`src/rtl/booth_mult_pipe_if.sv`:
```
// Handshake bundle for booth_mult_pipe: operand side (in_*, a, b, alu_signed) and result side (out_*, prod, flags).
// Ports: in_valid/in_ready + a, b, alu_signed (operands); out_valid/out_ready + prod, neg_flag, zero_flag (result).
// master = issue/writeback side driving operands and out_ready; slave = the multiplier.
interface booth_mult_pipe_if #(
   parameter int WIDTH = 16
);
   localparam int PW = 2 * WIDTH;

   logic             in_valid;
   logic             in_ready;
   logic [WIDTH-1:0] a;
   logic [WIDTH-1:0] b;
   logic             alu_signed;
   logic             out_valid;
   logic             out_ready;
   logic [PW-1:0]    prod;
   logic             neg_flag;
   logic             zero_flag;

   modport master (
      output in_valid, a, b, alu_signed, out_ready,
      input  in_ready, out_valid, prod, neg_flag, zero_flag
   );

   modport slave (
      input  in_valid, a, b, alu_signed, out_ready,
      output in_ready, out_valid, prod, neg_flag, zero_flag
   );
endinterface

```
`src/rtl/booth_mult_pipe.sv`:
```
// Pipelined radix-4 Booth multiplier, full 2*WIDTH product, signed or unsigned per op.
// Latency 3 cycles (encode / carry-save reduce / final add), throughput 1 per cycle.
// Backpressure ripples back combinationally through per-stage ready; flush clears all valids.
// Ports: clk, rst_n (async active-low), flush (sync clear), bus (slave side of booth_mult_pipe_if).
// The interface instance must be built with the same WIDTH as this module.
module booth_mult_pipe #(
   parameter  int WIDTH = 16,
   localparam int PW    = 2 * WIDTH
) (
   input  logic                clk,
   input  logic                rst_n,
   input  logic                flush,
   booth_mult_pipe_if.slave    bus
);
   localparam int N  = WIDTH / 2 + 1;   // Booth digits / partial products
   localparam int EW = WIDTH + 2;       // extended operand width

   // ---------------- flow control ----------------
   logic v1, v2, v3;
   logic rdy1, rdy2, rdy3;

   assign rdy3         = !v3 || bus.out_ready;
   assign rdy2         = !v2 || rdy3;
   assign rdy1         = !v1 || rdy2;
   assign bus.in_ready = rdy1 && !flush;
   assign bus.out_valid = v3;

   always_ff @(posedge clk or negedge rst_n) begin
      if (!rst_n) begin
         v1 <= 1'b0;
         v2 <= 1'b0;
         v3 <= 1'b0;
      end else if (flush) begin
         v1 <= 1'b0;
         v2 <= 1'b0;
         v3 <= 1'b0;
      end else begin
         if (rdy1) v1 <= bus.in_valid;
         if (rdy2) v2 <= v1;
         if (rdy3) v3 <= v2;
      end
   end

   // ---------------- S1: Booth encode ----------------
   logic [EW-1:0] a_ext, b_ext;
   logic [PW-1:0] a_pw;
   logic [EW:0]   b_win;   // multiplier with the implicit 0 below bit 0
   logic [PW-1:0] pp_c [N];
   logic [N-1:0]  corr_c;

   assign a_ext = bus.alu_signed ? {{2{bus.a[WIDTH-1]}}, bus.a} : {2'b00, bus.a};
   assign b_ext = bus.alu_signed ? {{2{bus.b[WIDTH-1]}}, bus.b} : {2'b00, bus.b};
   assign a_pw  = {{(PW-EW){a_ext[EW-1]}}, a_ext};
   assign b_win = {b_ext, 1'b0};

   always_comb begin
      for (int i = 0; i < N; i++) begin
         logic [PW-1:0] mag;
         logic          neg;
         mag = '0;
         neg = 1'b0;
         case (b_win[2*i +: 3])
            3'b001, 3'b010: mag = a_pw;
            3'b011:         mag = a_pw << 1;
            3'b100: begin   mag = a_pw << 1; neg = 1'b1; end
            3'b101, 3'b110: begin mag = a_pw; neg = 1'b1; end
            default:        mag = '0;   // 000 / 111 -> zero digit
         endcase
         // Invert before shifting so the vacated low bits stay 0; the +1 sits at bit 2i.
         pp_c[i]   = (neg ? ~mag : mag) << (2 * i);
         corr_c[i] = neg;
      end
   end

   logic [PW-1:0] s1_pp [N];
   logic [N-1:0]  s1_corr;
   logic          s1_signed;

   always_ff @(posedge clk) begin
      if (rdy1 && bus.in_valid) begin
         s1_pp     <= pp_c;
         s1_corr   <= corr_c;
         s1_signed <= bus.alu_signed;
      end
   end

   // ---------------- S2: carry-save reduction ----------------
   function automatic logic [2*PW-1:0] csa(input logic [PW-1:0] x, y, z);
      return {x ^ y ^ z, (x & y) | (x & z) | (y & z)};
   endfunction

   logic [PW-1:0] corr_row;
   logic [PW-1:0] sum_c, carry_c;   // value = sum_c + (carry_c << 1)

   always_comb begin
      corr_row = '0;
      for (int i = 0; i < N; i++) corr_row[2*i] = s1_corr[i];
      sum_c   = s1_pp[0];
      carry_c = '0;
      for (int i = 1; i < N; i++)
         {sum_c, carry_c} = csa(sum_c, carry_c << 1, s1_pp[i]);
      {sum_c, carry_c} = csa(sum_c, carry_c << 1, corr_row);
   end

   logic [PW-1:0] s2_sum, s2_carry;
   logic          s2_signed;

   always_ff @(posedge clk) begin
      if (rdy2 && v1) begin
         s2_sum    <= sum_c;
         s2_carry  <= carry_c;
         s2_signed <= s1_signed;
      end
   end

   // ---------------- S3: final carry-propagate add ----------------
   logic [PW-1:0] prod_c;
   logic [PW-1:0] prod_q;
   logic          neg_q, zero_q;

   assign prod_c = s2_sum + (s2_carry << 1);

   always_ff @(posedge clk or negedge rst_n) begin
      if (!rst_n) begin
         prod_q <= '0;
         neg_q  <= 1'b0;
         zero_q <= 1'b0;
      end else if (!flush && rdy3 && v2) begin
         prod_q <= prod_c;
         neg_q  <= s2_signed & prod_c[PW-1];
         zero_q <= (prod_c == '0);
      end
   end

   assign bus.prod      = prod_q;
   assign bus.neg_flag  = neg_q;
   assign bus.zero_flag = zero_q;
endmodule

```
`src/flat_wrapper.sv`:
```
// flat-port wrapper written by rule: the top's interface ports become plain ports
module booth_mult_pipe_flat 
#(
   parameter  int WIDTH = 16,
   localparam int PW    = 2 * WIDTH
)
  (clk, rst_n, flush, bus_in_valid, bus_a, bus_b, bus_alu_signed, bus_out_ready, bus_in_ready, bus_out_valid, bus_prod, bus_neg_flag, bus_zero_flag);
  booth_mult_pipe_if #(.WIDTH(WIDTH)) bus_i ();
  input  logic clk;
  input  logic rst_n;
  input  logic flush;
  input wire logic [$bits(bus_i.in_valid)-1:0] bus_in_valid;
  input wire logic [$bits(bus_i.a)-1:0] bus_a;
  input wire logic [$bits(bus_i.b)-1:0] bus_b;
  input wire logic [$bits(bus_i.alu_signed)-1:0] bus_alu_signed;
  input wire logic [$bits(bus_i.out_ready)-1:0] bus_out_ready;
  output wire logic [$bits(bus_i.in_ready)-1:0] bus_in_ready;
  output wire logic [$bits(bus_i.out_valid)-1:0] bus_out_valid;
  output wire logic [$bits(bus_i.prod)-1:0] bus_prod;
  output wire logic [$bits(bus_i.neg_flag)-1:0] bus_neg_flag;
  output wire logic [$bits(bus_i.zero_flag)-1:0] bus_zero_flag;
  assign bus_i.in_valid = bus_in_valid;
  assign bus_i.a = bus_a;
  assign bus_i.b = bus_b;
  assign bus_i.alu_signed = bus_alu_signed;
  assign bus_i.out_ready = bus_out_ready;
  assign bus_in_ready = bus_i.in_ready;
  assign bus_out_valid = bus_i.out_valid;
  assign bus_prod = bus_i.prod;
  assign bus_neg_flag = bus_i.neg_flag;
  assign bus_zero_flag = bus_i.zero_flag;
  booth_mult_pipe #(.WIDTH(WIDTH)) u_core (.clk(clk), .rst_n(rst_n), .flush(flush), .bus(bus_i));
endmodule
```
`config.mk`:
```
export PLATFORM = asap7
export DESIGN_NAME = booth_mult_pipe_flat
export DESIGN_NICKNAME = d
export VERILOG_FILES = /design/src/rtl/booth_mult_pipe_if.sv /design/src/rtl/booth_mult_pipe.sv /design/src/flat_wrapper.sv
export SDC_FILE = /design/constraint.sdc
export NUM_CORES = 1
export LEC_CHECK = 0
export ABC_CLOCK_PERIOD_IN_PS = 470
export BUFFER_PORTS_ARGS = -buffer_cell BUFx2_ASAP7_75t_R
export CAP_MARGIN = 5
export CORE_UTILIZATION = 35
export CORNER = BC
export CTS_BUF_LIST = BUFx8_ASAP7_75t_R BUFx16f_ASAP7_75t_R
export DETAILED_ROUTE_END_ITERATION = 8
export PLACE_DENSITY = 0.6
export REMOVE_ABC_BUFFERS = 1
export SLEW_MARGIN = 20
export SYNTH_ARGS = -nofsm -noshare
export SYNTH_HDL_FRONTEND = slang
export SYNTH_SLANG_ARGS = --single-unit
```
`constraint.sdc`:
```
# times in ps, capacitances in fF
create_clock -name clk -period 470 [get_ports clk]
set_input_delay 141 -clock clk [delete_from_list [all_inputs] [get_ports clk]]
set_output_delay 141 -clock clk [all_outputs]
set_load 3 [all_outputs]
```
---- Word-level counts from Yosys, hierarchy flattened ----
Cells that the tools add are included.
storage, ports and cells
  input port bits ......................... 38
  output and inout bits ................... 36
  bits in registers ....................... 327
cells by class
  mux-type cells .......................... 35
  reductions and logical operators ........ 42
  eq/ne operators ......................... 51
  add/sub/neg operators ................... 1
  bitwise logic cells ..................... 68
operator list
  operator            count
  $and 31x31->31      23
  $xor 32x32->32      16
  $or 31x31->31       16
  $eq 3x3->1 const B  24
  $pmux 32 s2         1
  $and 31x17->31      2
  $pmux 30 s2         1
  $pmux 28 s2         1
  $mux 18             3
  $pmux 26 s2         1
  $eq 3x2->1 const B  16
  $pmux 24 s2         1
  $pmux 22 s2         1
  $pmux 20 s2         1
  $pmux 18 s2         1
  $add 32x32->32      1
  $logic_not 32->1    1
  $mux 32             1
  $not 32->32         1
  $pmux 16 s2         1
  $reduce_or 4->1     8
  $xor 32x17->32      1
  $mux 30             1
  $not 30->30         1
  24 further kinds    73

---- Depth between registers and ports, before layout ----
Gate-level depths: netlist of run 1.
  word-level depth ........................ 25
  gate-level depth with buffers ........... 18
  gate-level depth less buffers ........... 17

---- Worst setup path after synthesis of run 1 ----
OpenSTA, ideal clock, no wires.
  path kind ............................... register to register
  from .................................... register u_core.s1_pp[286] (netlist name)
  to ...................................... register u_core.s2_sum[20]
  required time ........................... 454.9 ps
  period minus slack after synthesis ...... 485.4 ps
  stages on the path, launching flop included .. 14
  arrival ................................. 470.4 ps
  setup slack ............................. -15.4 ps
  cell sequence ........................... DFFHQNx1 BUFx2 XOR2x2 FAx1 FAx1 INVx1 FAx1 FAx1 FAx1 INVx1 FAx1 FAx1 XOR2x2 OA21x2
RTL lines
  what                    RTL line                RTL
  end signal: assignment  booth_mult_pipe.sv:110  s2_sum <= sum_c;
  end: declaration        booth_mult_pipe.sv:105  logic [PW-1:0] s2_sum, s2_carry;

==> results.toml, run 1 <==
[sta]
hold_viol = 0
finalCritPeriodShare = 1.00
finalCriticalPeriod_ps = 472
skew_ps = 7.60
final_max_slew_viol_count = 0
setup_violations = 2
timing.final.ws_setup_ps = -1.54
worst_pin_slew_ps = 174
slew_headroom = 0.457
maxClockFrequency_mhz = 2120
rsz0062_at_grt = "yes"
tns_ps = -2.33

[cts]
clkTransAtPathRegs_ps = 15
cts_buffer_depth = 3
worstSkewPairLatency_ps = 68
cts_buffers = 17
h-tree-depth = 1
cts_root_buffer = "BUFx8"
cts_tree = "done"
cts_sinks = 265

[placed_design]
placedCellCount = 2254
place_hpwl_mm = 3.83
io_buffers = 73
placed_area_sq_um = 271
gp_congestion = 0.556

[yosys]
synth_area_sq_um = 262
ys_types = 37
synth_top_area_share = 0.254
syn_inst = 1974
synth_top_cell_by_area = "DFFHQNx1"
yosysSeqAreaShare = 0.308
synth-warning-count = 1
syn_area_per_cell_sq_um = 0.133
ys_ff_latch = 265
yosys-top-cells-area = "DFFHQNx1, XNOR2x2, FAx1"

[critical_path]
required_ps = 525
critPathMaxStageDelay_ps = 49
crit_type = "flip-flop to flip-flop"
cp-start-kind = "flip-flop"
cp_max_fo = 4
cp_common_cell = "FAx1"
cp_slowest_cell = "DFFHQNx1"
r2r_start = "u_core.s1_pp[286]"
critPathCaptureType = "flip-flop"
arrival_ps = 527
path_cells = "BUFx3 > XNOR2x2 > FAx1 > INVx1 > FAx1 > INVx1 > FAx1 > INVx1 > FAx1 > INVx1 > FAx1 > INVx1 > FAx1 > BUFx3 > FAx1 > XOR2x2 > OA21x2"
startpoint = "u_core.s1_pp[286]"

[global_route]
grt_start_max_net_pins = 48
first_global_vias = 15000
grt_util_all_layers = 0.0719
grt_overflow = 0
grt_pass1_wl_mm = 8.14

[floorplanning]
std_cell_rows = 100
initial_utilization = 0.355
die_h_um = 29.3
ioPinCount = 74
core_area_sq_um = 736
die_x_um = 29.3
die_area_sq_um = 861

[layout]
n_fill_cell = 3543
utilization = 0.378
fin_cells = 2292
antenna_cells = 0
areaGrowthSynthToFinish_pct = 6.44
layout.nets = 2187
drive_gt1_frac = 0.349
design_area_sq_um = 278

[min_path]
min_from = "u_core.s2_carry[30]"
hp-class = "flip-flop to flip-flop"

[run_status]
violations = "negative setup slack"
status = "finished with violations"

[detailed_routing]
routed_wirelength_mm = 5.17
drt_pass1_iterations = 4
wl_per_cell_um = 2.25
drtIter0Drc = 322
route.detailed.drc = 0
vias = 16400
avgViaCountPerCell = 7.15
ant_nets = 0

[flow_run]
maxCapViolations = 0
## stage by stage
step,hold slack [ps],worst slack [ps]
after global placement,36.0,-31.6
after floorplan,34.3,-441
after CTS,36.8,-5.05
final,36.6,-1.54
after global routing,38.0,-17.8
after detailed placement,36.5,-33.0
## Yosys cell counts (all sizes together)
cell and instances:
AND4 4, AO22 107, FA 117, AND2 40
XOR2 82, BUF 122, OA22 4, DFFASRHQN 37
OR2 33, NOR2 53, AND5 4, OAI21 32
OAI22 2, AO32 2, INV 272, NAND2 166
OA31 6, AOI22 1, AO211 1, OR3 50
NOR3 4, AND3 47, TIEHI 1, OA211 59
XNOR2 160, AO21 109, OA21 156, OA222 1
MAJ 17, AO221 2, DFFHQN 228, AOI21 44
OR5 6, OR4 5
## final timing paths
kind / end / slack (ps) / depth (start not counted)
max in group asynchronous: u_core.bus.prod[27] / 342 / 1
min in group asynchronous: u_core.bus.out_valid / 88 / 1
min: u_core.s2_carry[30] / 37 / 1
min reg2reg: u_core.s2_carry[30] / 37 / 1
max reg2reg: u_core.s2_sum[17] / -2 / 17
max: u_core.s2_sum[17] / -2 / 17
## logic make-up (layout without fill, tap and decap cells)
group                      after synthesis  count (layout)  synth area share
adders and majority gates              134             134            0.0998
xor gates and xnor gates               242             242             0.148
buffers and inverters                  394             425            0.0795
other                                    1              37          0.000167
DFF                                    265             265             0.308
and+or+nand+nor                        412             412             0.141
AOI/OAI and AO/OA                      526             526             0.224
## repair_timing
item | in CTS | in global routing
gates resized for setup | 0 | 2
hold buffers | 0 | 0
pin swaps | 33 | 31
endpoints found under the setup margin | 12 | 17
hold endpoints to repair | 0 | 0
setup buffers | 6 | 4
## routing by layer
layer	track usage	wire length, um
M2	0.182	2190
M3	0.144	2530
M4	0.0116	332
M5	0.0124	111
M6	0	0
M7	0	0
## area by class of cell
type	count	area (sq um)	share of cell area
tie cells	37	1.62	0.00581
clock buffers	20	5.69	0.0204
inverters	272	11.9	0.0428
well taps	251	7.32	0.0263
multi-input cells	1314	160	0.576
flip-flops and latches	265	80.5	0.289
clock inverters	8	0.758	0.00272
repair buffers	125	10.3	0.0369
## flip-flops by register name (all words and copies together), names as in the netlist, 8 cells and up
| name | count |
|---|---|
| u_core.s2_carry | 26 |
| u_core.s2_sum | 32 |
| u_core.bus.prod | 32 |
| u_core.s1_corr | 8 |
| u_core.s1_pp | 160 |
## cells in the final DEF (no fill, tap or decap), drive strengths merged, types with 47 or more instances in the layout
cell / Yosys / routed
OR3: 50 / 50
OA211: 59 / 59
NAND2: 166 / 166
OA21: 156 / 156
AO22: 107 / 107
INV: 272 / 279
FA: 117 / 117
XOR2: 82 / 82
AND3: 47 / 47
AO21: 109 / 109
NOR2: 53 / 53
BUF: 122 / 145
DFFHQN: 228 / 228
XNOR2: 160 / 160
## critical path: cells and delay by family (launching register included)
kind            cells  cell delay, ps
compound gates      1              14
flops               1              49
fa+ha+maj           7             233
buf+inv             7             107
xor+xnor            2              56
Power of run 1 is not shown: default switching activity piles up to over one toggle a cycle in this logic, so the estimate is an artifact.
==> inputs of run 2 (changes only) <==
Settings changed: ABC_AREA set to 1, CAP_MARGIN 5 to 25.
==> results.toml, run 2 <==
[layout]
top_register = "u_core.s1_pp"
areaGrowthSynthToFinish_pct = 6.54
largest_register_ff_count = 160
regArea_sq_um = 80.5
final_cell_mix = "INVx1, NOR2x1, AO21x1"
fin_cells = 2420
design_area_sq_um = 281
layout_commonest_cell = "INVx1"
drive_gt1_frac = 0.221
antenna_cells = 0
layout.nets = 2312
multi_input_area_sq_um = 159
n_fill_cell = 3571

[detailed_routing]
ant_nets = 0
route.detailed.drc = 0
drtIter0Drc = 355
vias = 16800
routed_wirelength_mm = 5.15
drt_pass1_iterations = 4
wl_per_cell_um = 2.13
avgViaCountPerCell = 6.93

[min_path]
hp-class = "flip-flop to flip-flop"
min_from = "u_core.s1_pp[63]"
min_to = "u_core.s1_pp[63]"
hold_depth = 1

[cts]
cts_sinks = 265
h-tree-depth = 1
worstSkewPairLatency_ps = 68
cts_root_buffer = "BUFx8"
clkTransAtPathRegs_ps = 14
cts_buffers = 17
cts_buffer_depth = 3
cts_tree = "done"

[run_status]
status = "finished with violations"
violations = "negative setup slack"

[critical_path]
reg2reg_depth = 15
arrival_ps = 527
cp_slowest_cell = "DFFHQNx2"
crit_type = "flip-flop to flip-flop"
cp_max_fo = 5
rrSetupSlack_ps = -0.9
cp_common_cell = "FAx1"
critPathMaxStageDelay_ps = 50
cp-start-kind = "flip-flop"
path_cells = "BUFx6f > XOR2x2 > FAx1 > FAx1 > INVx1 > FAx1 > INVx1 > FAx1 > INVx1 > FAx1 > FAx1 > FAx1 > INVx1 > OA21x2 > AO22x1"
required_ps = 526
critPathCaptureType = "flip-flop"
r2r_start = "u_core.s1_pp[286]"
worst_r2r_endpoint = "u_core.s2_sum[18]"

[placed_design]
placedCellCount = 2378
placed_area_sq_um = 273
place_hpwl_mm = 3.89
io_buffers = 73
gp_congestion = 0.562

[sta]
slew_headroom = 0.483
whs_ps = 37.6
rsz0062_at_grt = "yes"
finalCritPeriodShare = 1.00
setup_violations = 2
hold_viol = 0
skew_ps = 7.88
finalCriticalPeriod_ps = 471
timing.final.ws_setup_ps = -0.892
worst_pin_slew_ps = 165
final_max_slew_viol_count = 0
maxClockFrequency_mhz = 2120

[floorplanning]
die_area_sq_um = 869
ioPinCount = 74
die_x_um = 29.5
std_cell_rows = 101
initial_utilization = 0.353
die_h_um = 29.5
core_area_sq_um = 748

[yosys]
ys_types = 38
yosysMostFrequentCell = "INVx1"
ys_ff_latch = 265
synth_top_area_share = 0.252
yosys-top-cells-area = "DFFHQNx1, XOR2x2, FAx1"
yosysSeqAreaShare = 0.305
syn_inst = 2098
synth_top_cell_by_area = "DFFHQNx1"
synth_area_sq_um = 264
synthFlopType = "DFFHQNx1"
ys_async_sr_fraction = 0.140
synth-warning-count = 1
syn_area_per_cell_sq_um = 0.126
ys_top_cells_by_count = "INVx1, NOR2x1, AO21x1, DFFHQNx1, XOR2x2"

[power_and_ir_drop]
p_leak_nw = 166
p_per_area_mw_per_mm2 = 25100
power.total_mw = 7.07
ir_drop_uv = 11900

[global_route]
first_global_vias = 15600
grt_overflow = 0
grt_pass1_wl_mm = 8.16
grt_start_max_net_pins = 121
grt_util_all_layers = 0.0712

[flow_run]
maxCapViolations = 0
==> run 2: changes by cell type after synthesis, sizes merged, moves of 21 or more <==
cell and delta:
NOR2 +215, AO21 +145, XNOR2 -129, OA21 -123
INV +91, XOR2 +82, NAND2 -68, OR3 -49
AO32 +47, AO22 -44, OA211 -39, AO221 +21
==> run 2: critical path: cells and delay by family, from the launching register on <==
family | cells | cell delay [ps]
compound gates | 2 | 35
xor+xnor | 1 | 25
fa+ha+maj | 7 | 274
buf+inv | 5 | 74
flops | 1 | 50
==> run 2: what timing repair did <==
item	CTS	global route
resized for setup	1	1
setup buffers	7	6
setup endpoints to repair	10	17
gates cloned	0	0
hold buffers	0	0
pin swaps	33	29
==> run 2: power by group <==
part           switching, mW  total (mW)  internal, mW
registers              0.224        1.43          1.20
logic                   2.59        4.93          2.34
clock network          0.340       0.712         0.372
==> run 2: stage by stage <==
stage / TNS [ps] / setup slack, ps / util
2_1_floorplan: -37786 / -434 / -
3_3_place_gp: -187 / -41.5 / 0.365
3_5_place_dp: -205 / -41.1 / 0.365
4_1_cts: -19.5 / -7.83 / 0.375
5_1_grt: -197 / -29.4 / 0.376
6_report: -0.941 / -0.892 / 0.376
==> run 2: how the worst max path moves through the flow <==
stage / start / endpoint / slack, ps
finish: u_core.s1_pp[286] / u_core.s2_sum[18] / -0.9
detailed placement: u_core.s1_pp[286] / u_core.s2_sum[18] / -41
global route: u_core.s1_pp[286] / u_core.s2_sum[18] / -29
global placement: u_core.s1_pp[286] / u_core.s2_sum[18] / -42
floorplan: bus_out_ready / u_core.s1_pp[47] / -434
CTS: u_core.s1_pp[268] / u_core.s2_sum[12] / -8
==> run 2: cells by family after synthesis <==
family | Yosys count | synth area share
xor+xnor | 195 | 0.119
other cells | 1 | 0.000166
buf+inv | 475 | 0.0924
compound gates | 543 | 0.219
simple gates | 501 | 0.174
flops | 265 | 0.305
fa+ha+maj | 118 | 0.0909
==> run 2: layer usage <==
metal,vias to the layer above,track usage,wire (um)
M2,9475,0.172,2100
M7,-,0,0
M1,6533,-,-
M6,0,0,0
M4,93,0.0101,351
M3,669,0.149,2560
M5,2,0.0142,137
==> run 2: area by class of cell <==
class / count / share of cell area
clock inverter: 7 / 0.00368
sequential: 265 / 0.286
tie: 37 / 0.00575
multi-input combinational: 1357 / 0.566
tap: 253 / 0.0262
timing repair buffer: 116 / 0.0341
clock buffer: 22 / 0.0214
inverter: 363 / 0.0565
Note: power is estimated with default switching activity, not from simulation.
==> inputs of run 3 (changes only) <==
Settings changed: PLACE_DENSITY 0.6 to not set, PLACE_DENSITY_LB_ADDON set to 0.2, SETUP_SLACK_MARGIN set to 50.0.
==> results.toml, run 3 (synthesis gave the netlist of run 2 again) <==
[run_status]
status = "finished clean"

[floorplanning]
die_h_um = 29.5
core_area_sq_um = 748
std_cell_rows = 101
die_area_sq_um = 869
ioPinCount = 74
initial_utilization = 0.353
die_x_um = 29.5

[global_route]
grt_overflow = 0
first_global_vias = 15400
grt_pass1_wl_mm = 8.35
grt_start_max_net_pins = 102
grt_util_all_layers = 0.0740

[critical_path]
reg2reg_depth = 14
r2r_start = "u_core.s1_pp[268]"
rrSetupSlack_ps = 6
cp-start-kind = "flip-flop"
required_ps = 525
cp_slowest_cell = "FAx1"
worst-path-stages = 14
critPathCaptureType = "flip-flop"
arrival_ps = 519
crit_type = "flip-flop to flip-flop"
cp_top_family = "adder cells"
worst_r2r_endpoint = "u_core.s2_sum[12]"
cp_num_buf_inv = 3
cp_max_fo = 2
cp_common_cell = "FAx1"
critPathMaxStageDelay_ps = 51
path_cells = "XOR2x2 > FAx1 > INVx1 > FAx1 > INVx1 > FAx1 > FAx1 > INVx1 > FAx1 > XOR2x2 > XOR2x2 > FAx1 > AND2x2 > AOI21x1"

[min_path]
hold_depth = 1
hp-class = "flip-flop to flip-flop"
min_from = "u_core.s2_signed"
min_to = "u_core.bus.neg_flag"

[detailed_routing]
drtIter0Drc = 424
ant_nets = 0
avgViaCountPerCell = 6.92
routed_wirelength_mm = 5.36
drt_pass1_iterations = 4
wl_per_cell_um = 2.20
vias = 16800
route.detailed.drc = 0

[sta]
tns_ps = 0
worst_pin_slew_ps = 231
skew_ps = 7.73
slew_headroom = 0.278
finalCriticalPeriod_ps = 464
hold_viol = 0
finalCritPeriodShare = 0.987
whs_ps = 36.4
final_max_slew_viol_count = 0
maxClockFrequency_mhz = 2160
rsz0062_at_grt = "yes"
setup_violations = 0

[cts]
h-tree-depth = 1
cts_buffer_depth = 3
cts_buffers = 17
cts_sinks = 265
cts_tree = "done"
worstSkewPairLatency_ps = 70
cts_root_buffer = "BUFx8"
clkTransAtPathRegs_ps = 16
ctsHoldBuffers = 0

[power_and_ir_drop]
p_leak_nw = 166
ir_drop_uv = 10700
p_per_area_mw_per_mm2 = 26000

[placed_design]
io_buffers = 73
place_hpwl_mm = 3.97
placed_area_sq_um = 273
gp_congestion = 0.555

[layout]
utilization = 0.377
top_register = "u_core.s1_pp"
largest_register_ff_count = 160
design_area_sq_um = 282
antenna_cells = 0
final_cell_mix = "INVx1, NOR2x1, AO21x1"
areaGrowthSynthToFinish_pct = 6.70
drive_gt1_frac = 0.226
layout.nets = 2327
n_fill_cell = 3745
layout_commonest_cell = "INVx1"

[flow_run]
maxCapViolations = 0
-- run 3: what timing repair did --
item	in CTS	in global routing
endpoints found under the setup margin	30	31
resized for setup	1	4
cloned	0	0
pin swaps	78	37
setup buffers	21	5
-- run 3: power breakdown --
group          total, mW  internal [mW]  switching [mW]
clock network      0.655          0.330           0.326
logic               5.24           2.57            2.67
registers           1.43           1.20           0.224
-- run 3: per-stage QoR --
step	instances	worst slack, ps	power, mW
2_1_floorplan	2022	-434	5.76
3_3_place_gp	2380	-32.8	6.35
3_5_place_dp	2380	-31.1	6.37
4_1_cts	2430	-3.34	7.25
5_1_grt	2435	-15.3	7.66
6_report	2435	6.31	7.32
-- run 3: routing by layer --
| metal | GRT usage | up-vias | wire length (um) |
|---|---|---|---|
| M6 | 0 | 0 | 0 |
| M7 | 0 | - | 0 |
| M5 | 0.0136 | 0 | 122 |
| M1 | - | 6567 | - |
| M3 | 0.148 | 613 | 2550 |
| M2 | 0.188 | 9588 | 2380 |
| M4 | 0.0107 | 76 | 306 |
-- run 3: worst max path at each step --
stage                       from                 to  slack [ps]
2_1_floorplan      bus_out_ready   u_core.s1_pp[47]        -434
4_1_cts        u_core.s1_pp[286]  u_core.s2_sum[20]          -3
3_3_place_gp   u_core.s1_pp[286]  u_core.s2_sum[18]         -33
6_report       u_core.s1_pp[268]  u_core.s2_sum[12]           6
5_1_grt        u_core.s1_pp[268]  u_core.s2_sum[12]         -15
3_5_place_dp   u_core.s1_pp[286]  u_core.s2_sum[18]         -31
-- run 3: layout make-up --
class / count / area [sq um] / area share
Sequential cell: 265 / 80.5 / 0.286
Tie cell: 37 / 1.62 / 0.00574
Inverter: 363 / 15.9 / 0.0564
Multi-Input combinational cell: 1357 / 159 / 0.566
Timing Repair Buffer: 131 / 10.7 / 0.0381
Clock inverter: 10 / 0.933 / 0.00331
Tap cell: 253 / 7.38 / 0.0262
Clock buffer: 19 / 5.37 / 0.0190
